This run uses the ASAP7 PDK with modified .lib files. The gates' delay, capacitance and power values were changed, so the results differ from those of the original ASAP7. The other PDK files (.lef, .gds, wire RC) are unchanged.

`src/rtl/mem_arbiter.sv`:
```
`default_nettype none
// +----------------------------------------------------------------------------+
// | mem_arbiter: shares single-ported main RAM between fetch and data ports.   |
// | Revision: 1.0                                                              |
// +----------------------------------------------------------------------------+
module mem_arbiter #(
  parameter int ADDR_W     = 32,
  parameter int WORD_W     = 32,
  parameter int STARVE_MAX = 4
) (
  input  logic              CLK,
  input  logic              RST,
  input  logic              iREN,
  input  logic [ADDR_W-1:0] iaddr,
  output logic              iwait,
  output logic [WORD_W-1:0] iload,
  input  logic              dREN,
  input  logic              dWEN,
  input  logic [ADDR_W-1:0] daddr,
  input  logic [WORD_W-1:0] dstore,
  output logic              dwait,
  output logic [WORD_W-1:0] dload,
  output logic              ramREN,
  output logic              ramWEN,
  output logic [ADDR_W-1:0] ramaddr,
  output logic [WORD_W-1:0] ramstore,
  input  logic [WORD_W-1:0] ramload,
  input  logic              ram_ready
);

  localparam int CNT_W = $clog2(STARVE_MAX + 1);
  localparam logic [CNT_W-1:0] c_starve_max = CNT_W'(STARVE_MAX);
  localparam logic [CNT_W-1:0] c_cnt_one    = CNT_W'(1);

  typedef enum logic [1:0] {
    S_IDLE = 2'd0,
    S_IACC = 2'd1,
    S_DACC = 2'd2
  } state_t;

  state_t            r_state;
  state_t            w_state_nxt;
  logic [CNT_W-1:0]  r_starve_cnt;
  logic [ADDR_W-1:0] r_addr;
  logic [WORD_W-1:0] r_store;
  logic              r_wflag;

  logic w_dreq;
  logic w_grant_d;
  logic w_grant_i;
  logic w_idone;
  logic w_ddone;

  assign w_dreq  = dREN | dWEN;
  assign w_idone = (r_state == S_IACC) && ram_ready;
  assign w_ddone = (r_state == S_DACC) && ram_ready;

  assign ramaddr  = r_addr;
  assign ramstore = r_store;

  always_comb begin
    w_state_nxt = r_state;
    w_grant_d   = 1'b0;
    w_grant_i   = 1'b0;
    ramREN      = 1'b0;
    ramWEN      = 1'b0;
    iwait       = iREN & ~w_idone;
    dwait       = w_dreq & ~w_ddone;
    iload       = '0;
    dload       = '0;

    case (r_state)
      S_IDLE: begin
        // A lone data request wins even once the starvation limit is reached.
        if (w_dreq && ((r_starve_cnt < c_starve_max) || !iREN)) begin
          w_grant_d   = 1'b1;
          w_state_nxt = S_DACC;
        end else if (iREN) begin
          w_grant_i   = 1'b1;
          w_state_nxt = S_IACC;
        end
      end
      S_IACC: begin
        ramREN = 1'b1;
        if (ram_ready) w_state_nxt = S_IDLE;
      end
      S_DACC: begin
        ramREN = ~r_wflag;
        ramWEN = r_wflag;
        if (ram_ready) w_state_nxt = S_IDLE;
      end
      default: w_state_nxt = S_IDLE;
    endcase

    // Responses to withdrawn requests are discarded.
    if (w_idone && iREN) iload = ramload;
    if (w_ddone && dREN && !r_wflag) dload = ramload;
  end

  always_ff @(posedge CLK) begin
    if (RST) begin
      r_state      <= S_IDLE;
      r_starve_cnt <= '0;
      r_addr       <= '0;
      r_store      <= '0;
      r_wflag      <= 1'b0;
    end else begin
      r_state <= w_state_nxt;
      if (w_grant_d) begin
        r_addr  <= daddr;
        r_store <= dstore;
        r_wflag <= dWEN;
        if (!iREN) begin
          r_starve_cnt <= '0;
        end else if (r_starve_cnt != c_starve_max) begin
          r_starve_cnt <= r_starve_cnt + c_cnt_one;
        end
      end
      if (w_grant_i) begin
        r_addr       <= iaddr;
        r_starve_cnt <= '0;
      end
    end
  end

endmodule
`default_nettype wire

```
`config.mk`:
```
export PLATFORM = asap7
export DESIGN_NAME = mem_arbiter
export DESIGN_NICKNAME = d
export VERILOG_FILES = /design/src/rtl/mem_arbiter.sv
export SDC_FILE = /design/constraint.sdc
export NUM_CORES = 1
export LEC_CHECK = 0
export ABC_AREA = 0
export BUFFER_PORTS_ARGS = -buffer_cell BUFx2_ASAP7_75t_R
export CORE_UTILIZATION = 50
export CORNER = TC
export CTS_BUF_LIST = BUFx4_ASAP7_75t_R BUFx8_ASAP7_75t_R
export CTS_CLUSTER_DIAMETER = 40
export DETAILED_ROUTE_END_ITERATION = 7
export PLACE_DENSITY_LB_ADDON = 0.25
export SYNTH_ARGS = -nofsm -noshare
export SYNTH_HDL_FRONTEND = slang
export SYNTH_SLANG_ARGS = --single-unit
export TC_NLDM_LIB_FILES = /design/modified/asap7sc7p5t_AO_RVT_TT_nldm_211120.lib /design/modified/asap7sc7p5t_INVBUF_RVT_TT_nldm_220122.lib /design/modified/asap7sc7p5t_OA_RVT_TT_nldm_211120.lib /design/modified/asap7sc7p5t_SIMPLE_RVT_TT_nldm_211120.lib /design/modified/asap7sc7p5t_SEQ_RVT_TT_nldm_220123.lib
```
`constraint.sdc`:
```
# times in ps, capacitances in fF
create_clock -name CLK -period 510 [get_ports CLK]
set_input_delay 25.5 -clock CLK [delete_from_list [all_inputs] [get_ports CLK]]
set_output_delay 25.5 -clock CLK [all_outputs]
set_load 1 [all_outputs]
```
`asap7_excerpts/config.mk`:
```
# Excerpt of asap7/config.mk
# A value set with ?= is a default, which the design's own settings replace.
export DONT_USE_CELLS          = *x1p*_ASAP7* *xp*_ASAP7*
export DONT_USE_CELLS          += SDF* ICG*
export IO_PLACER_H             ?= M4
export IO_PLACER_V             ?= M5
export MIN_ROUTING_LAYER       ?= M2
export MIN_CLK_ROUTING_LAYER   ?= M4
export MAX_ROUTING_LAYER       ?= M7
```
`asap7_excerpts/tech.lef`:
```
# Excerpt of asap7/lef/asap7_tech_1x_201209.lef
LAYER M1
  TYPE ROUTING ;
  DIRECTION VERTICAL ;
  PITCH 0.036 ;
  WIDTH 0.018 ;
END M1
LAYER M2
  TYPE ROUTING ;
  DIRECTION HORIZONTAL ;
  WIDTH 0.018 ;
  PITCH 0.045 0.036 ;
END M2
LAYER M3
  TYPE ROUTING ;
  DIRECTION VERTICAL ;
  PITCH 0.036 ;
  WIDTH 0.018 ;
END M3
LAYER M4
  TYPE ROUTING ;
  DIRECTION HORIZONTAL ;
  PITCH 0.048 ;
  WIDTH 0.024 ;
END M4
LAYER M5
  TYPE ROUTING ;
  DIRECTION VERTICAL ;
  PITCH 0.048 ;
  WIDTH 0.024 ;
END M5
LAYER M6
  TYPE ROUTING ;
  DIRECTION HORIZONTAL ;
  PITCH 0.064 ;
  WIDTH 0.032 ;
END M6
LAYER M7
  TYPE ROUTING ;
  DIRECTION VERTICAL ;
  PITCH 0.064 ;
  WIDTH 0.032 ;
  TYPE ROUTING ;
  DIRECTION VERTICAL ;
END M7
# Excerpt of asap7/lef/asap7sc7p5t_28_R_1x_220121a.lef
SITE asap7sc7p5t
  CLASS CORE ;
  SIZE 0.054 BY 0.270 ;
END asap7sc7p5t
```
`asap7_excerpts/setRC.tcl`:
```
# Excerpt of asap7/setRC.tcl
# kohm/um and fF/um, for estimates until the routed wires are extracted.
set_layer_rc -layer M2 -resistance 4.62311E-02 -capacitance 1.84542E-01
set_layer_rc -layer M3 -resistance 3.63251E-02 -capacitance 1.53955E-01
set_layer_rc -layer M4 -resistance 2.03083E-02 -capacitance 1.89434E-01
set_layer_rc -layer M5 -resistance 1.93005E-02 -capacitance 1.71593E-01
set_layer_rc -layer M6 -resistance 1.18619E-02 -capacitance 1.76146E-01
set_layer_rc -layer M7 -resistance 1.25311E-02 -capacitance 1.47030E-01
set_wire_rc -signal -resistance 3.23151E-02 -capacitance 1.73323E-01
set_wire_rc -clock -resistance 5.13971E-02 -capacitance 1.44549E-01
```
`asap7_excerpts/modified/cells.lib`:
```
/* modified .lib: these are not the original PDK's values */
/* An excerpt, not the whole library; the values are the modified ones that the flow read. It holds,
   for a selection of cell families, the type with the most total area after synthesis of the first
   run. Some cells of the worst setup path after synthesis of the first run are included. Some of
   that path's arcs have their delay table, with only the index points near the path's slews and
   loads. Further tables are examples, with their first few index points only. Units and nominal
   conditions, the same in each file, are given once. Everything else is left out. */
/* /design/modified/asap7sc7p5t_AO_RVT_TT_nldm_211120.lib (modified) */
library (asap7sc7p5t_AO_RVT_TT_nldm_211120) {
  delay_model : table_lookup;
  capacitive_load_unit (1,ff);
  leakage_power_unit : "1pW";
  time_unit : "1ps";
  voltage_unit : "1V";
  input_threshold_pct_fall : 50;
  input_threshold_pct_rise : 50;
  nom_voltage : 0.7;
  output_threshold_pct_fall : 50;
  output_threshold_pct_rise : 50;
  slew_lower_threshold_pct_fall : 10;
  slew_lower_threshold_pct_rise : 10;
  slew_upper_threshold_pct_fall : 90;
  slew_upper_threshold_pct_rise : 90;
  lu_table_template (delay_template_7x7_x1) {
    variable_1 : input_net_transition;
    variable_2 : total_output_net_capacitance;
  }
  power_lut_template (power_template_7x7_x1) {
    variable_1 : input_transition_time;
    variable_2 : total_output_net_capacitance;
  }
  cell (AO222x2_ASAP7_75t_R) {
    area : 0.17496;
    leakage_power () {
      value : 137.416;
    }
    pin (Y) {
      direction : output;
      function : "(A1 * A2) + (B1 * B2) + (C1 * C2)";
      max_capacitance : 92.16;
      timing () {
        related_pin : "A1";
        timing_sense : positive_unate;
        timing_type : combinational;
        cell_rise (delay_template_7x7_x1) {
          index_1 ("5, 10, 20");
          index_2 ("1.44, 2.88, 5.76");
          values ( \
            "19.8021, 22.9159, 28.0964", \
            "20.923, 24.0341, 29.2252", \
            "23.3911, 26.4955, 31.6577" \
          );
        }
      }
      internal_power () {
        related_pin : "C2";
        when : "(!A1 * !A2 * !B1 * !B2 * C1)";
        rise_power (power_template_7x7_x1) {
          index_1 ("5, 10");
          index_2 ("1.44, 2.88");
          values ( \
            "0.201059, 0.209756", \
            "0.198559, 0.206853" \
          );
        }
      }
    }
    pin (A1) {
      direction : input;
      capacitance : 0.597275;
    }
    pin (A2) {
      direction : input;
      capacitance : 0.560986;
    }
    pin (B1) {
      direction : input;
      capacitance : 0.593394;
    }
    pin (B2) {
      direction : input;
      capacitance : 0.54396;
    }
    pin (C1) {
      direction : input;
      capacitance : 0.642167;
    }
    pin (C2) {
      direction : input;
      capacitance : 0.594908;
    }
  }
}
/* /design/modified/asap7sc7p5t_INVBUF_RVT_TT_nldm_220122.lib (modified) */
library (asap7sc7p5t_INVBUF_RVT_TT_nldm_211120) {
  lu_table_template (delay_template_7x7_x1) {
    variable_1 : input_net_transition;
    variable_2 : total_output_net_capacitance;
  }
  cell (BUFx2_ASAP7_75t_R) {
    area : 0.0729;
    leakage_power () {
      value : 90.0412;
    }
    pin (Y) {
      direction : output;
      function : "A";
      max_capacitance : 92.16;
      timing () {
        related_pin : "A";
        timing_sense : positive_unate;
        timing_type : combinational;
        cell_rise (delay_template_7x7_x1) {
          index_1 ("20, 40");
          index_2 ("5.76, 11.52");
          values ( \
            "17.3443, 23.6719", \
            "20.4176, 26.7723" \
          );
        }
      }
    }
    pin (A) {
      direction : input;
      capacitance : 0.544965;
    }
  }
  cell (INVx1_ASAP7_75t_R) {
    area : 0.04374;
    leakage_power () {
      value : 28.1373;
    }
    pin (Y) {
      direction : output;
      function : "!A";
      max_capacitance : 46.08;
      timing () {
        related_pin : "A";
        timing_sense : negative_unate;
        timing_type : combinational;
        cell_rise (delay_template_7x7_x1) {
          index_1 ("20, 40");
          index_2 ("1.44, 2.88");
          values ( \
            "13.5891, 18.8365", \
            "18.4218, 25.1301" \
          );
        }
      }
    }
    pin (A) {
      direction : input;
      capacitance : 0.632327;
    }
  }
}
/* /design/modified/asap7sc7p5t_OA_RVT_TT_nldm_211120.lib (modified) */
library (asap7sc7p5t_OA_RVT_TT_nldm_211120) {
  lu_table_template (delay_template_7x7_x1) {
    variable_1 : input_net_transition;
    variable_2 : total_output_net_capacitance;
  }
  cell (OA211x2_ASAP7_75t_R) {
    area : 0.11664;
    leakage_power () {
      value : 106.159;
    }
    pin (Y) {
      direction : output;
      function : "(A1 * B * C) + (A2 * B * C)";
      max_capacitance : 92.16;
      timing () {
        related_pin : "A1";
        timing_sense : positive_unate;
        timing_type : combinational;
        cell_rise (delay_template_7x7_x1) {
          index_1 ("5, 10");
          index_2 ("1.44, 2.88");
          values ( \
            "22.6628, 26.2695", \
            "23.8766, 27.4878" \
          );
        }
      }
    }
    pin (A1) {
      direction : input;
      capacitance : 0.429521;
    }
    pin (A2) {
      direction : input;
      capacitance : 0.454879;
    }
    pin (B) {
      direction : input;
      capacitance : 0.346555;
    }
    pin (C) {
      direction : input;
      capacitance : 0.35592;
    }
  }
}
/* /design/modified/asap7sc7p5t_SIMPLE_RVT_TT_nldm_211120.lib (modified) */
library (asap7sc7p5t_SIMPLE_RVT_TT_nldm_211120) {
  lu_table_template (delay_template_7x7_x1) {
    variable_1 : input_net_transition;
    variable_2 : total_output_net_capacitance;
  }
  power_lut_template (power_template_7x7_x1) {
    variable_1 : input_transition_time;
    variable_2 : total_output_net_capacitance;
  }
  cell (AND2x4_ASAP7_75t_R) {
    area : 0.1458;
    leakage_power () {
      value : 155.778;
    }
    pin (Y) {
      direction : output;
      function : "(A * B)";
      max_capacitance : 184.32;
      internal_power () {
        related_pin : "B";
        rise_power (power_template_7x7_x1) {
          index_1 ("5, 10, 20");
          index_2 ("2.88, 5.76, 11.52");
          values ( \
            "0.504195, 0.528485, 0.551749", \
            "0.493051, 0.51584, 0.539289", \
            "0.477575, 0.494644, 0.51605" \
          );
        }
      }
    }
    pin (A) {
      direction : input;
      capacitance : 1.23761;
    }
    pin (B) {
      direction : input;
      capacitance : 1.19356;
    }
  }
  cell (AND3x1_ASAP7_75t_R) {
    area : 0.08748;
    pin (Y) {
      direction : output;
      function : "(A * B * C)";
      max_capacitance : 46.08;
      timing () {
        related_pin : "C";
        timing_sense : positive_unate;
        timing_type : combinational;
        cell_rise (delay_template_7x7_x1) {
          index_1 ("10, 20");
          index_2 ("2.88, 5.76, 11.52");
          values ( \
            "28.6249, 38.4307, 57.4117", \
            "30.0575, 39.8581, 58.8345" \
          );
        }
      }
    }
    pin (A) {
      direction : input;
      capacitance : 0.713604;
    }
    pin (B) {
      direction : input;
      capacitance : 0.669148;
    }
    pin (C) {
      direction : input;
      capacitance : 0.668271;
    }
  }
  cell (NAND2x1_ASAP7_75t_R) {
    area : 0.08748;
    leakage_power () {
      value : 90.3231;
    }
    pin (Y) {
      direction : output;
      function : "(!A) + (!B)";
      max_capacitance : 46.08;
      timing () {
        related_pin : "A";
        timing_sense : negative_unate;
        timing_type : combinational;
        cell_rise (delay_template_7x7_x1) {
          index_1 ("5, 10");
          index_2 ("0.72, 1.44, 2.88");
          values ( \
            "7.05643, 9.07208, 13.0035", \
            "8.2229, 10.3047, 14.223" \
          );
        }
      }
    }
    pin (A) {
      direction : input;
      capacitance : 0.851557;
    }
    pin (B) {
      direction : input;
      capacitance : 0.851685;
    }
  }
  cell (NOR2x1_ASAP7_75t_R) {
    area : 0.08748;
    leakage_power () {
      value : 82.8834;
    }
    pin (Y) {
      direction : output;
      function : "(!A * !B)";
      max_capacitance : 46.08;
      timing () {
        related_pin : "A";
        timing_sense : negative_unate;
        timing_type : combinational;
        cell_rise (delay_template_7x7_x1) {
          index_1 ("5, 10, 20");
          index_2 ("0.72, 1.44");
          values ( \
            "8.16661, 10.6354", \
            "9.48967, 11.9779", \
            "11.5903, 14.3591" \
          );
        }
      }
    }
    pin (A) {
      direction : input;
      capacitance : 0.86117;
    }
    pin (B) {
      direction : input;
      capacitance : 0.874775;
    }
  }
  cell (OR2x2_ASAP7_75t_R) {
    area : 0.08748;
    leakage_power () {
      value : 105.13;
    }
    pin (Y) {
      direction : output;
      function : "(A) + (B)";
      max_capacitance : 92.16;
      timing () {
        related_pin : "A";
        timing_sense : positive_unate;
        timing_type : combinational;
        cell_rise (delay_template_7x7_x1) {
          index_1 ("5, 10, 20");
          index_2 ("1.44, 2.88, 5.76");
          values ( \
            "19.0639, 22.5401, 28.7585", \
            "20.8816, 24.3742, 30.5955", \
            "24.3513, 27.7988, 34.0175" \
          );
        }
      }
    }
    pin (A) {
      direction : input;
      capacitance : 0.440844;
    }
    pin (B) {
      direction : input;
      capacitance : 0.453065;
    }
  }
}
/* /design/modified/asap7sc7p5t_SEQ_RVT_TT_nldm_220123.lib (modified) */
library (asap7sc7p5t_SEQ_RVT_TT_nldm_220123) {
  lu_table_template (delay_template_7x7) {
    variable_1 : input_net_transition;
    variable_2 : total_output_net_capacitance;
  }
  power_lut_template (passive_power_template_7x1) {
    variable_1 : input_transition_time;
  }
  cell (DFFHQNx1_ASAP7_75t_R) {
    area : 0.2916;
    leakage_power () {
      value : 130.95;
    }
    pin (QN) {
      direction : output;
      function : "IQN";
      max_capacitance : 46.08;
      timing () {
        related_pin : "CLK";
        timing_sense : non_unate;
        timing_type : rising_edge;
        cell_fall (delay_template_7x7) {
          index_1 ("5, 10");
          index_2 ("1.44, 2.88, 5.76");
          values ( \
            "36.453, 42.4403, 51.3873", \
            "37.7039, 43.6918, 52.6391" \
          );
        }
      }
    }
    pin (CLK) {
      direction : input;
      capacitance : 0.417768;
      internal_power () {
        when : "(!D * !QN)";
        fall_power (passive_power_template_7x1) {
          index_1 ("5, 10");
          values ( \
            "0.671389, 0.667374" \
          );
        }
      }
    }
    pin (D) {
      direction : input;
      capacitance : 0.491763;
    }
    ff (IQN,IQNN) {
      clocked_on : "CLK";
      next_state : "!D";
    }
  }
}
```
(results with the modified .lib)
=== Yosys cells after proc, flatten, opt, wreduce, memory -nomap -nowiden ===
Cells that the tools add are included.

* Register bits after elaboration: 70
* Input bits: 134
* Output and inout port bits: 132
* Logic and storage cells: 51

* Add/sub/neg operators: 1
* $lt $le $gt $ge: 1
* Eq/ne operators: 6
* Muxes and demuxes: 17
* Bitwise operators: 6
* Reductions and logical operators: 15

{| class="wikitable"
|+ Operators by type and width
! cell !! number
|-
| 32-bit two-way mux || 4
|-
| 1-bit logical AND || 6
|-
| 1-bit two-way mux || 6
|-
| 2-bit two-way mux || 3
|-
| 3-bit two-way mux || 2
|-
| 3-bit inequality test (second input constant) || 2
|-
| 2-bit by 1-bit inequality test with 1-bit output (second input constant) || 2
|-
| 2-bit case mux with 2 select lines || 1
|-
| 2-bit AND reduction || 2
|-
| 2-bit OR reduction || 2
|-
| 3-bit by 1-bit adder with 3-bit output (second input constant) || 1
|-
| 3-bit < comparator (second input constant) || 1
|-
| 1-bit NOT || 3
|-
| 1-bit bitwise AND || 2
|-
| 2-bit by 1-bit equality test with 1-bit output (second input constant) || 1
|-
| 2-bit equality test (second input constant) || 1
|-
| 1-bit logical NOT || 2
|-
| 2-bit logical NOT || 1
|-
| 1-bit case mux with 2 select lines || 1
|-
| 2-bit nonzero test || 1
|-
| 1-bit logical OR || 1
|-
| 1-bit bitwise OR || 1
|}

=== Logic depth before layout (Yosys ltp) ===
Gate-level depths: netlist of the first run.

* Word-level depth: 7
* Depth in mapped cells: 7
* Depth with buffers taken out: 4

=== Least setup slack after synthesis of the first run ===
No wires, ideal clock.

* Kind: register to output
* From: reg r_state[1]
* To: out dload[10]
* Data arrival time: 161.6 ps
* Data required time: 484.5 ps
* Slack: 322.9 ps
* Stages on the path, launching flop included: 6
* Path buffers: 1
* Path through: DFFHQNx1 > INVx1 > AND3x1 > AND3x1 > BUFx2 > AND2x2

* Cells in the longest elaborated chain, start to end: 5

{| class="wikitable"
|+ Ends and longest elaborated chain
! element !! RTL line !! text
|-
| start, declared || 41 || <nowiki>state_t r_state;</nowiki>
|-
| start signal, assigned || 108 || <nowiki>r_state <= w_state_nxt;</nowiki>
|-
| 2-bit equality test || 56 || <nowiki>assign w_ddone = (r_state == S_DACC) && ram_ready;</nowiki>
|-
| 1-bit logical AND || 56 ||
|-
| 1-bit logical AND (2 in a row) || 97 || <nowiki>if (w_ddone && dREN && !r_wflag) dload = ramload;</nowiki>
|-
| 32-bit two-way mux || 97 ||
|-
| end, declared || 22 || <nowiki>output logic [WORD_W-1:0] dload,</nowiki>
|}

No other way between the ends.

=== Final worst setup path of the first run ===
* From: reg r_state[1]
* To: out dload[1]

The elaborated chain is that of the path after synthesis.

=== Use of the excerpt's cells after synthesis of the first run ===
{| class="wikitable"
|+ Instances and area
! library cell !! number !! total area (µm²)
|-
| DFFHQNx1 || 70 || 20.412
|-
| AO222x2 || 32 || 5.599
|-
| AND2x4 || 33 || 4.811
|-
| OA211x2 || 39 || 4.549
|-
| AND3x1 || 37 || 3.237
|-
| INVx1 || 72 || 3.149
|-
| OR2x2 || 33 || 2.887
|-
| BUFx2 || 39 || 2.843
|-
| NOR2x1 || 6 || 0.525
|-
| NAND2x1 || 2 || 0.175
|-
| types not in the excerpt (10) || 77 || 7.480
|-
| all cells || 440 || 55.666
|}

=== Cell delays on the worst setup path before layout of the first run ===
No wires, ideal clock.

* Kind: register to output
* Clock arrival at the launching flip-flop: 0.0 ps

{| class="wikitable"
|+ Arc by arc
! library cell !! pins !! transitions !! input transition (ps) !! fanout !! load (fF) !! arc delay (ps)
|-
| DFFHQNx1 || CLK->QN || rise->fall || 0.0 || 8 || 5.52 || 49.4
|-
| INVx1 || A->Y || fall->rise || 37.2 || 3 || 2.05 || 20.5
|-
| AND3x1 || B->Y || rise->rise || 24.2 || 2 || 1.28 || 25.0
|-
| AND3x1 || C->Y || rise->rise || 14.7 || 5 || 2.91 || 29.4
|-
| BUFx2 || A->Y || rise->rise || 25.8 || 10 || 6.36 || 18.9
|-
| AND2x2 || B->Y || rise->rise || 17.4 || 1 || 1.00 || 18.4
|}

* Data arrival time: 161.6 ps
* Data required time: 484.5 ps
* Slack: 322.9 ps

(results with the modified .lib)
==> run summary, run 1 <==
The flow ran to the end, and the final reports show no timing, DRC or antenna violations. The height of the die is 12.55 um. The number of cells on the worst reg-to-reg path is 4.

The post-CTS setup buffer count was 0. In this run the most critical hold path is launched from dstore[7]. Summing all multi-input logic gate instances after layout gives 26.08 um2.

Combinational logic burns 29.7% of the power. The design draws 479.6 uW. The width of the die is 12.55 um.

The count of warnings emitted by yosys came out at 1. Derived from the worst setup path, the maximum achievable clock frequency is 3.161 GHz. The number of global-route vias before repair came out at 4,660. Setup repair after global routing left no endpoint under its margin.

The critical path goes through INVx1 -> AND3x1 -> AND3x1 -> AND2x2 -> BUFx2. After detailed routing, the total wire length is 1415 um. The required time of the critical path came out at 485 ps. In this run the critical register-to-register path is launched from r_state[0]$_SDFFE_PP0P_. The run gives 0 as the remaining design rule violation count. In this run, flip-flops and latches consume 46.2% of the power. The clock skew is 2.012 ps, and the post-route standard cell area excluding fillers is 72.83 um2. Sequential cells were found to cover 36.67% of the synthesized design area. The H-tree generated during clock tree synthesis spans 3 levels. Of the total power, the share spent switching nets is 23.20%.

Measured against its own limit, the worst slew margin works out to 15.67%. The run gives 20.41 um2 as the combined flip-flop and latch cell area. M3 layer usage reported by global route: 18.55%. Internal power consumption: 368.3 uW. The mapped netlist covers 55.67 um2. Post-route minimum period: 316.3 ps. DFFHQNx1 takes more of the synthesized area than any other cell.

The growth of design area from synthesis to finish is 30.83%, and the number of antenna-violating nets in the routed design is 0. In the post-synthesis netlist, the biggest area contributors are DFFHQNx1, AO222x2, AND2x4, OA211x2, AND3x1. The residual overflow from global routing came out at 0. The worst hold path terminates at ramstore[7]$_SDFFE_PP0P_. The number of vias per cell after detailed routing is 6.561. In the global route stage, M2 resource usage came out at 22.27%.

The clock network accounts for 24.1% of the total power. The final route contains 4,770 vias. The slowest cell on the critical path was AND3x1. Mean area per synthesized cell: 0.1265 um2.

The worst-margin pin slew is 269.9 ps. For this design the ratio of total power to cell area is 6586 nW/um2. The logs give 0 for the max-slew violation total from the final report and 38 for the cell row count.

The primary flip-flop cell chosen by synthesis mapping was DFFHQNx1. In this run the clock root is driven by a BUFx4. Yosys instantiated no cell more often than INVx1. The repair_antennas step left the layout with diodes totalling 0. Max-cap violations in this run came to 0.

When the netlist entered floorplanning its net count stood at 574. The hold path depth came out at 2. The logs give 266 for the number of top-level pins and 2 for the maximum count of clock buffers along a single path. At the end of the flow, the number of nets in the layout was 780. For this run, the detailed router's first-pass iteration total came to 4. Of the cells placed in the final design, the portion with a size suffix greater than 1 is 70.66%.

In this design, the critical path's most frequently occurring cell is AND3x1. The type of origin of the critical path was a flip-flop. Buffers inserted to repair hold after CTS numbered 0. In the global route stage, overall resource usage came out at 10.43%.

Across the VDD grid, the largest voltage drop is 0.003915 V. The portion of the clock cycle consumed by the worst path in the final layout is 62.02%, and the maximum fanout along the worst path is 32. Port buffering added 265 buffers. Summed over all nets, the switching power comes to 111.3 uW. Once the clock tree was built, the resizer swapped 0 gates to a different size. The total placed instance area was 71.19 um2; the setup total negative slack was 0 ps.

The type of the worst min-delay path is in -> reg. The sort of element at the end of the critical path is an output pin. In the synthesized netlist, the number of instances is 440.

After the first detailed-routing iteration, the DRC count stood at 117. TritonCTS built the clock tree. The layer flagged by global routing as most heavily used is M2. For the endpoint arrival time on the critical path, the log shows 291 ps. Setup violations remaining at the end of the flow were counted as 0. After floorplanning, the core was sized to cover 107.5 um2. Clock latency on the worst-skew pair, taken at its later pin, is 32 ps. After clock tree synthesis, the clock-pin slew on the worst setup and hold paths is 12 ps. The register-to-register setup slack came out at 242 ps.

The endpoint identified for the worst register-to-register timing path is r_starve_cnt[1]$_SDFFE_PP0P_. The initial utilization of the core area, before any placement, comes to 51.79%. The die covers 157.5 um2. The distinct cell type count of the synthesized netlist was 20. The total half-perimeter wirelength after legalization and detailed placement was 1104 um; the final weighted congestion in routability-driven placement was 0.5639. After detailed routing, the average wire length per cell comes to 1.946 um. The largest single stage delay on the critical path is 98 ps.

For this run, global-route usage on M4 was measured as 4.758%. The proportion of netlist area held by the largest area contributor is 36.67%, and the final number of hold-violating endpoints is 0. The critical path is of the reg -> out type. The async set-reset flop share out of synthesis works out to 0%. The commonest cells after synthesis are INVx1, DFFHQNx1, BUFx2, OA211x2, AND3x1. Entering global routing, the biggest net connects 68 pins.

Clock tree synthesis inserted a total of 9 buffers. Counting every sink on the clock net gives 70. For the leakage dissipation, the log shows 0.04323 uW. The layout has 583 filler cells. The first-pass GRT wire length is 2191 um, and the synthesis-stage register bit count is 70.
[flip-flops by register name (all words and copies together), names as in the netlist]
name and count:
r_starve_cnt 3, ramaddr 32, r_state 2, r_wflag 1, ramstore 32
[worst max-delay path by stage]
stage | endpoint | startpoint | cells past startpoint
floorplan | dload[10] | r_state[1]$_SDFFE_PP0P_ | 5
global placement | ramaddr[29]$_SDFFE_PP0P_ | iREN | 5
detailed placement | dload[15] | r_state[1]$_SDFFE_PP0P_ | 5
CTS | dload[15] | r_state[1]$_SDFFE_PP0P_ | 5
global route | dload[15] | r_state[1]$_SDFFE_PP0P_ | 5
finish | dload[1] | r_state[1]$_SDFFE_PP0P_ | 5
[through the flow]
stage               setup slack (ps)  hold slack [ps]  utilization, %  cells
global placement               235.8            52.61           66.24    711
floorplan                      322.9            40.16               -    440
finish                         193.7            18.65           67.76    727
CTS                            196.9            17.89           67.76    727
global route                   183.7            17.11           67.76    727
detailed placement             232.8            52.48           66.24    711
[routing by layer]
layer	share of wire, %	wire length (um)
M2	36	506
M4	12	165
M5	9.0	128
M7	0	0
M6	0	0
M3	43	615
[cell type report]
class / instances / area share (%)
Inverter: 72 / 4.344
Timing Repair Buffer: 265 / 26.53
Clock inverter: 5 / 0.5005
Sequential cell: 70 / 28.03
Clock buffer: 11 / 1.742
Multi-Input combinational cell: 228 / 35.82
Tap cell: 76 / 3.043
[power groups by stage]
stage          registers (uW)  logic [uW]  clock network, uW
4_1_cts                   222         143                118
6_report                  221         142                116
5_1_grt                   222         148                123
3_3_place_gp              226         141                  0
3_5_place_dp              226         142                  0
2_1_floorplan             226         112                  0
[cell usage in the layout (no fill, tap or decap), types with 2 or more instances in the layout]
cell      instances
AND2x2           36
AND2x4           33
AND3x1           37
AO21x1            2
AO222x2          32
BUFx2           265
BUFx4             9
BUFx8             2
DFFHQNx1         70
INVx1            71
INVx2             2
INVx3             3
NAND2x1           2
NOR2x1            6
OA211x2          39
OA21x2            3
OR2x2            33
[cells by family (layout without fill, tap and decap cells)]
kind of cell,Yosys count,count (layout),share of synthesized area [%]
and+or+nand+nor,150,150,27.11
AOI/OAI and AO/OA,78,78,19.75
buffers and inverters,142,353,16.47
DFF,70,70,36.67
[critical path: cells and delay by family, from the launching register on]
family | cells | cell delay, ps
and+or+nand+nor | 3 | 162
DFF | 1 | 54
buffers and inverters | 2 | 33
Note: power is estimated with default switching activity, not from simulation.
==> inputs of run 2 (changes only) <==
--- a/config.mk
+++ b/config.mk
@@ -7,7 +7,7 @@
 export LEC_CHECK = 0
 export ABC_AREA = 0
 export BUFFER_PORTS_ARGS = -buffer_cell BUFx2_ASAP7_75t_R
-export CORE_UTILIZATION = 50
+export CORE_UTILIZATION = 46
 export CORNER = TC
 export CTS_BUF_LIST = BUFx4_ASAP7_75t_R BUFx8_ASAP7_75t_R
 export CTS_CLUSTER_DIAMETER = 40
==> constraint.sdc (replaced) <==
# times in ps, capacitances in fF
create_clock -name CLK -period 325 [get_ports CLK]
set_input_delay 16.25 -clock CLK [delete_from_list [all_inputs] [get_ports CLK]]
set_output_delay 16.25 -clock CLK [all_outputs]
set_load 1 [all_outputs]
(results with the modified .lib)
==> run 2 against run 1 <==
Routed wire length increased by 0.14%. Count of clock-buffer cells in the layout decreased by 2. Register-to-register slack got worse by 150 ps. Largest power group unchanged. Sequential cell count unchanged. First-iteration DRC count increased by 2.6%. Die area increased by 7.3%. Non-clock buffer count increased by 4. Global-route usage decreased by 0.63 points. Critical path depth increased by 1.
==> run summary, run 2 (synthesized netlist as in run 1, its figures left out) <==
The run finished with clean final reports. The number of antenna-violating nets in the routed design came out at 0 (unchanged). The total of hold buffers inserted after clock tree synthesis was 0 (unchanged). The tools report the net count reported at finish as 784 (was 780). The logs give 727.2 uW (was 479.6 uW) for the power after layout and 309 ps (was 485 ps) for the required time of the critical path.

Detail-routed net length per standard cell: 1.931 um (was 1.946 um). The max-slew violation total from the final report is 0 (unchanged). The logs give 42.89% (was 15.67%) for the relative slew slack and 40 (was 38) for the cell row count. The aggregate global-route resource usage came out at 9.803% (was 10.43%).

Sort of element at the end of the critical path: an output pin (unchanged). The run gives 0 (unchanged) as the remaining design rule violation count. The maximum fanout along the worst path works out to 32 (unchanged). For the placed instance count, the log shows 719 (was 711). The fraction of layout instances using a drive strength above 1 was 70.80% (was 70.66%); the initial cell density of the core was 47.02% (was 51.79%). Type of the worst min-delay path: in -> reg (unchanged). The type of origin of the critical path is a flip-flop (unchanged).

For the total placed instance area, the log shows 71.72 um2 (was 71.19 um2). For the antenna cell count, the log shows 0 (unchanged). For the total die area, the log shows 169.0 um2 (was 157.5 um2). The number of levels the H-tree was split into was 3 (unchanged). The growth of design area from synthesis to finish was 31.25% (was 30.83%); the post-CTS setup buffer count was 0 (unchanged). The tools report the fill cell total of the finished layout as 652 (was 583). The maximum resistive drop on vdd came out at 0.006385 V (was 0.003915 V). For the total half-perimeter wirelength after legalization and detailed placement, the log shows 1101 um (was 1104 um). Number of vias in the routed layout: 4,782 (was 4,770). The post-cts resize count is 0 (unchanged). Leading cell types in the layout, fill and taps excluded: BUFx2, INVx1, DFFHQNx1, OA211x2, AND3x1 (unchanged). The total power divided by cell area is 9954 nW/um2 (was 6586 nW/um2), and the register-to-register setup slack is 91 ps (was 242 ps).

The logs give 266 (unchanged) for the number of top-level pins and 118.4 um2 (was 107.5 um2) for the area of the core. Library cell used as clock root buffer: BUFx4 (unchanged). The final weighted congestion in routability-driven placement was 0.5649 (was 0.5639). The first-pass GRT wire length is 2123 um (was 2191 um), and the filler-free cell count of the finished design is 734 (was 727).

Maximum operating frequency: 4.225 GHz. For the setup total negative slack, the log shows 0 ps (unchanged). The height of the die was 13 um (was 12.55 um); the residual overflow from global routing was 0 (unchanged). The worst-margin pin slew came out at 182.8 ps (was 269.9 ps). The number of vias per cell after detailed routing was 6.515 (was 6.561); the clock buffer count from CTS was 9 (unchanged).

The number of global-route vias before repair was 4,644 (was 4,660); the endpoint arrival time on the critical path was 220 ps (was 291 ps). The classification of the worst setup path is reg -> out (unchanged). Clock transition at the register clock pins on the worst setup and hold paths after CTS: 12 ps (about the same).

The clock sink count is 70 (unchanged). TritonCTS built the clock tree. The portion of the clock cycle consumed by the worst path in the final layout is 72.82%. The logs give 0 (unchanged) for the max-cap violation count and 120 (was 117) for the count of routing violations after the opening detailed-route iteration. The run gives 32 ps (about the same) as the clock latency on the worst-skew pair. The final setup violation count is 0 (unchanged). The most frequent standard cell in the layout excluding fill and tap cells is BUFx2 (unchanged). The post-route minimum period is 236.7 ps, and the leakage dissipation is 0.04339 uW (was 0.04323 uW). The clock skew was 1.866 ps (was 2.012 ps); the number of buffers added on ports was 265 (unchanged). The maximum count of clock buffers along a single path is 2 (unchanged), and the detailed-routing iteration count for the pre-antenna-repair pass is 6 (was 4). The tightest hold margin was 8.317 ps (was 18.65 ps). Post-route standard cell area excluding fillers: 73.06 um2 (was 72.83 um2). Setup repair after global routing left no endpoint under its margin. Total wire length after detailed routing: 1417 um (was 1415 um). The largest net degree at the start of global routing was 54 (was 68).

The final number of hold-violating endpoints is 0 (unchanged), and the width of the die is 13 um (was 12.55 um).
run 2: changes by cell type in the layout (fill, tap and decap cells not counted), sizes merged:
cell and delta:
INV +1, BUF +2
run 2: cell type report:
type | count | area [um2] | share of cell area, %
clock buffer | 9 | 0.9185 | 1.257
clock inverter | 6 | 0.4228 | 0.5787
inverter | 72 | 3.164 | 4.330
multi-input combinational | 228 | 26.08 | 35.70
sequential | 70 | 20.41 | 27.94
tap | 80 | 2.333 | 3.193
timing repair buffer | 269 | 19.73 | 27.00
run 2: metrics by stage:
step | utilization [%] | worst slack, ps
2_1_floorplan | - | 147.1
3_3_place_gp | 60.58 | 78.06
3_5_place_dp | 60.58 | 76.07
4_1_cts | 61.71 | 90.40
5_1_grt | 61.71 | 80.36
6_report | 61.71 | 88.33
run 2: critical path, cell delays in order, from the launching register on:
cell,delay (ps)
DFFHQNx1,54
INVx1,23
AND3x1,26
AND3x1,21
BUFx3,24
AND2x2,24
BUFx2,10
run 2: power breakdown:
part	internal [uW]	total (uW)	switching, uW
logic	141	223	82.1
clock network	71.9	157	85.0
registers	339	348	8.21
total	552	727	175
run 2: worst paths after layout:
kind / start / to / depth (start not counted)
setup / recovery: r_state[1]$_SDFFE_PP0P_ / dload[0] / 6
hold / removal: dstore[7] / ramstore[7]$_SDFFE_PP0P_ / 2
setup reg to reg: r_state[0]$_SDFFE_PP0P_ / ramaddr[27]$_SDFFE_PP0P_ / 4
hold reg to reg: ramstore[22]$_SDFFE_PP0P_ / ramstore[22]$_SDFFE_PP0P_ / 2
run 2: metal layers:
metal	vias up	GRT usage (%)	wire length (um)
M7	-	0	0
M6	0	0	0
M5	0	4.918	127
M4	168	5.982	185
M3	419	17.45	615
M2	2338	20.43	488
M1	1857	-	-
==> inputs of run 3 (changes only) <==
==> constraint.sdc (replaced) <==
# times in ps, capacitances in fF
create_clock -name CLK -period 241 [get_ports CLK]
set_input_delay 12.05 -clock CLK [delete_from_list [all_inputs] [get_ports CLK]]
set_output_delay 12.05 -clock CLK [all_outputs]
set_load 1 [all_outputs]
(results with the modified .lib)
==> run 3 against run 2 <==
Routed wire length down 0.14%. Largest cell class unchanged. Sequential share of layout area down 0.25 points. Critical endpoint is now dload[26]. Critical path depth unchanged. Sequential power up 35%. Global-route usage about the same. Clock skew down 0.28 ps. Final cell count up 0.82%. Total power up 37%. Clock power up 45%.
==> run summary, run 3 (synthesized netlist as in run 1, its figures left out) <==
The flow ran to the end, and the final reports show no timing, DRC or antenna violations. The post-route minimum period is 233.1 ps, and the setup total negative slack is 0 ps (unchanged). The total half-perimeter wirelength after legalization and detailed placement was 1134 um (was 1101 um). The largest net degree at the start of global routing was 44 (was 54); the max-cap violation count was 0 (unchanged). The total of hold buffers inserted after clock tree synthesis came out at 0 (unchanged). The clock sink count is 70 (unchanged). The logs give 266 (unchanged) for the number of top-level pins and 1.583 ps (was 1.866 ps) for the clock skew. The width of the die is 13 um (unchanged). The type of the worst min-delay path is in -> reg (unchanged). The type of origin of the critical path was a flip-flop (unchanged).

The remaining design rule violation count was 0 (unchanged); the detail-routed net length per standard cell was 1.912 um (was 1.931 um). The final setup violation count was 0 (unchanged). The run gives 0 (unchanged) as the final number of hold-violating endpoints. The sequential share of power was 46.9% (was 47.8%). For the relative slew slack, the log shows 75.41% (was 42.89%). Count of routing violations after the opening detailed-route iteration: 107 (was 120). Based on the critical path, the design can be clocked at up to 4.290 GHz.

The clock power share came out at 22.7% (was 21.6%). The number of buffers added on ports was 265 (unchanged); the leakage dissipation was 0.04403 uW (was 0.04339 uW). The run gives 234.9 uW (was 175.3 uW) as the net switching power figure. TritonCTS built the clock tree. The classification of the worst setup path was reg -> out (unchanged). The logs give 1415 um (was 1417 um) for the total wire length after detailed routing and 0 (unchanged) for the max-slew violation total from the final report. For the total placed instance area, the log shows 72.24 um2 (was 71.72 um2).

The switching part of the total is 23.49% (was 24.10%). The fill cell total of the finished layout is 663 (was 652). Leading cell types in the layout, fill and taps excluded: BUFx2, INVx1, DFFHQNx1, OA211x2, AND3x1 (unchanged). The total power divided by cell area is 13,560 nW/um2 (was 9954 nW/um2), and the post-cts resize count is 0 (unchanged). The run gives 3 (unchanged) as the number of levels the H-tree was split into. Post-CTS setup buffer count: 0 (unchanged).

The clock latency on the worst-skew pair was 32 ps (about the same). The wire length on M4 is 195 um (was 185 um), and the clock transition at the register clock pins on the worst setup and hold paths after CTS is 12 ps (about the same). The library cell used as clock root buffer was BUFx4 (unchanged).

The logs give 2 (unchanged) for the maximum count of clock buffers along a single path and 480 um (was 488 um) for the M2 wire length. For the cell row count, the log shows 40 (unchanged). The aggregate global-route resource usage is 9.764% (was 9.803%).

The fraction of layout instances using a drive strength above 1 came out at 71.06% (was 70.80%). The tools report the sort of element at the end of the critical path as an output pin (unchanged). Setup repair after global routing left no endpoint under its margin. The tools report the number of antenna-violating nets in the routed design as 0 (unchanged).

The endpoint arrival time on the critical path was 221 ps (was 220 ps). The number of vias in the routed layout is 4,753 (was 4,782), and the power share of the combinational group is 30.4% (was 30.6%). The area of the core came out at 118.4 um2 (unchanged). Final weighted congestion in routability-driven placement: 0.5762 (was 0.5649).

After layout, the worst path uses 96.72% of the clock period. Total die area: 169.0 um2 (unchanged). The logs give 764.9 uW (was 551.9 uW) for the internal power consumption and 615 um (unchanged) for the M3 routed wirelength. The most frequent standard cell in the layout excluding fill and tap cells was BUFx2 (unchanged).

The tools report the clock buffer count from CTS as 9 (unchanged). The residual overflow from global routing was 0 (unchanged); the initial cell density of the core was 47.02% (unchanged). The detailed-routing iteration count for the pre-antenna-repair pass is 4 (was 6).

The required time of the critical path is 229 ps (was 309 ps). The worst-margin pin slew was 78.70 ps (was 182.8 ps); the tightest hold margin was 5.529 ps (was 8.317 ps). The run gives 4,638 (was 4,644) as the number of global-route vias before repair. The antenna cell count was 0 (unchanged).

Maximum fanout along the worst path: 32 (unchanged). Number of vias per cell after detailed routing: 6.423 (was 6.515). The run gives 2134 um (was 2123 um) as the first-pass GRT wire length.

The utilization of the core after routing was 62.27% (was 61.71%); the growth of design area from synthesis to finish was 32.43% (was 31.25%). The post-route standard cell area excluding fillers came out at 73.72 um2 (was 73.06 um2). The height of the die was 13 um (unchanged); the maximum resistive drop on vdd was 0.008212 V (was 0.006385 V). The net count reported at finish was 790 (was 784).
==> run 3: area by class of cell <==
cell class / count / area (um2) / share of cell area [%]
repair buffers: 275 / 20.25 / 27.47
clock inverters: 5 / 0.3791 / 0.5142
clock buffers: 10 / 1.094 / 1.483
multi-input cells: 228 / 26.08 / 35.38
inverters: 72 / 3.164 / 4.292
well taps: 80 / 2.333 / 3.165
flip-flops and latches: 70 / 20.41 / 27.69
==> run 3: final timing paths <==
path,startpoint,endpoint,slack (ps),depth (start not counted)
setup / recovery,r_state[1]$_SDFFE_PP0P_,dload[26],8,6
hold / removal,dstore[7],ramstore[7]$_SDFFE_PP0P_,6,2
setup reg to reg,r_state[0]$_SDFFE_PP0P_,ramaddr[7]$_SDFFE_PP0P_,38,5
hold reg to reg,ramstore[26]$_SDFFE_PP0P_,ramstore[26]$_SDFFE_PP0P_,59,2
==> run 3: through the flow <==
step,instances,total power [uW],setup slack [ps]
final,740,999.8,7.898
after global routing,740,1027,1.702
after CTS,740,1005,9.671
after detailed placement,725,783.8,42.78
after global placement,725,781.2,45.75
after floorplan,440,714.8,63.23
==> run 3: worst max-delay path: stages (launching register included) <==
cell and delay (ps):
DFFHQNx1 54, INVx1 23, AND3x1 27, AND3x1 21, BUFx3 24, AND2x2 24
BUFx2 10
==> run 3: power groups by stage <==
| stage | Combinational [uW] | Clock (uW) | Sequential (uW) |
|---|---|---|---|
| final | 304 | 227 | 469 |
| after global routing | 317 | 240 | 470 |
| after CTS | 306 | 230 | 469 |
| after detailed placement | 305 | 0 | 479 |
| after global placement | 303 | 0 | 478 |
| after floorplan | 238 | 0 | 477 |
==> run 3: per-layer routing <==
metal / up-vias / global-route usage, % / share of wire, %
M1: 1869 / - / -
M3: 386 / 17.28 / 43
M5: 0 / 4.993 / 8.8
M2: 2328 / 20.85 / 34
M4: 170 / 5.432 / 14
M7: - / 0 / 0
M6: 0 / 0 / 0
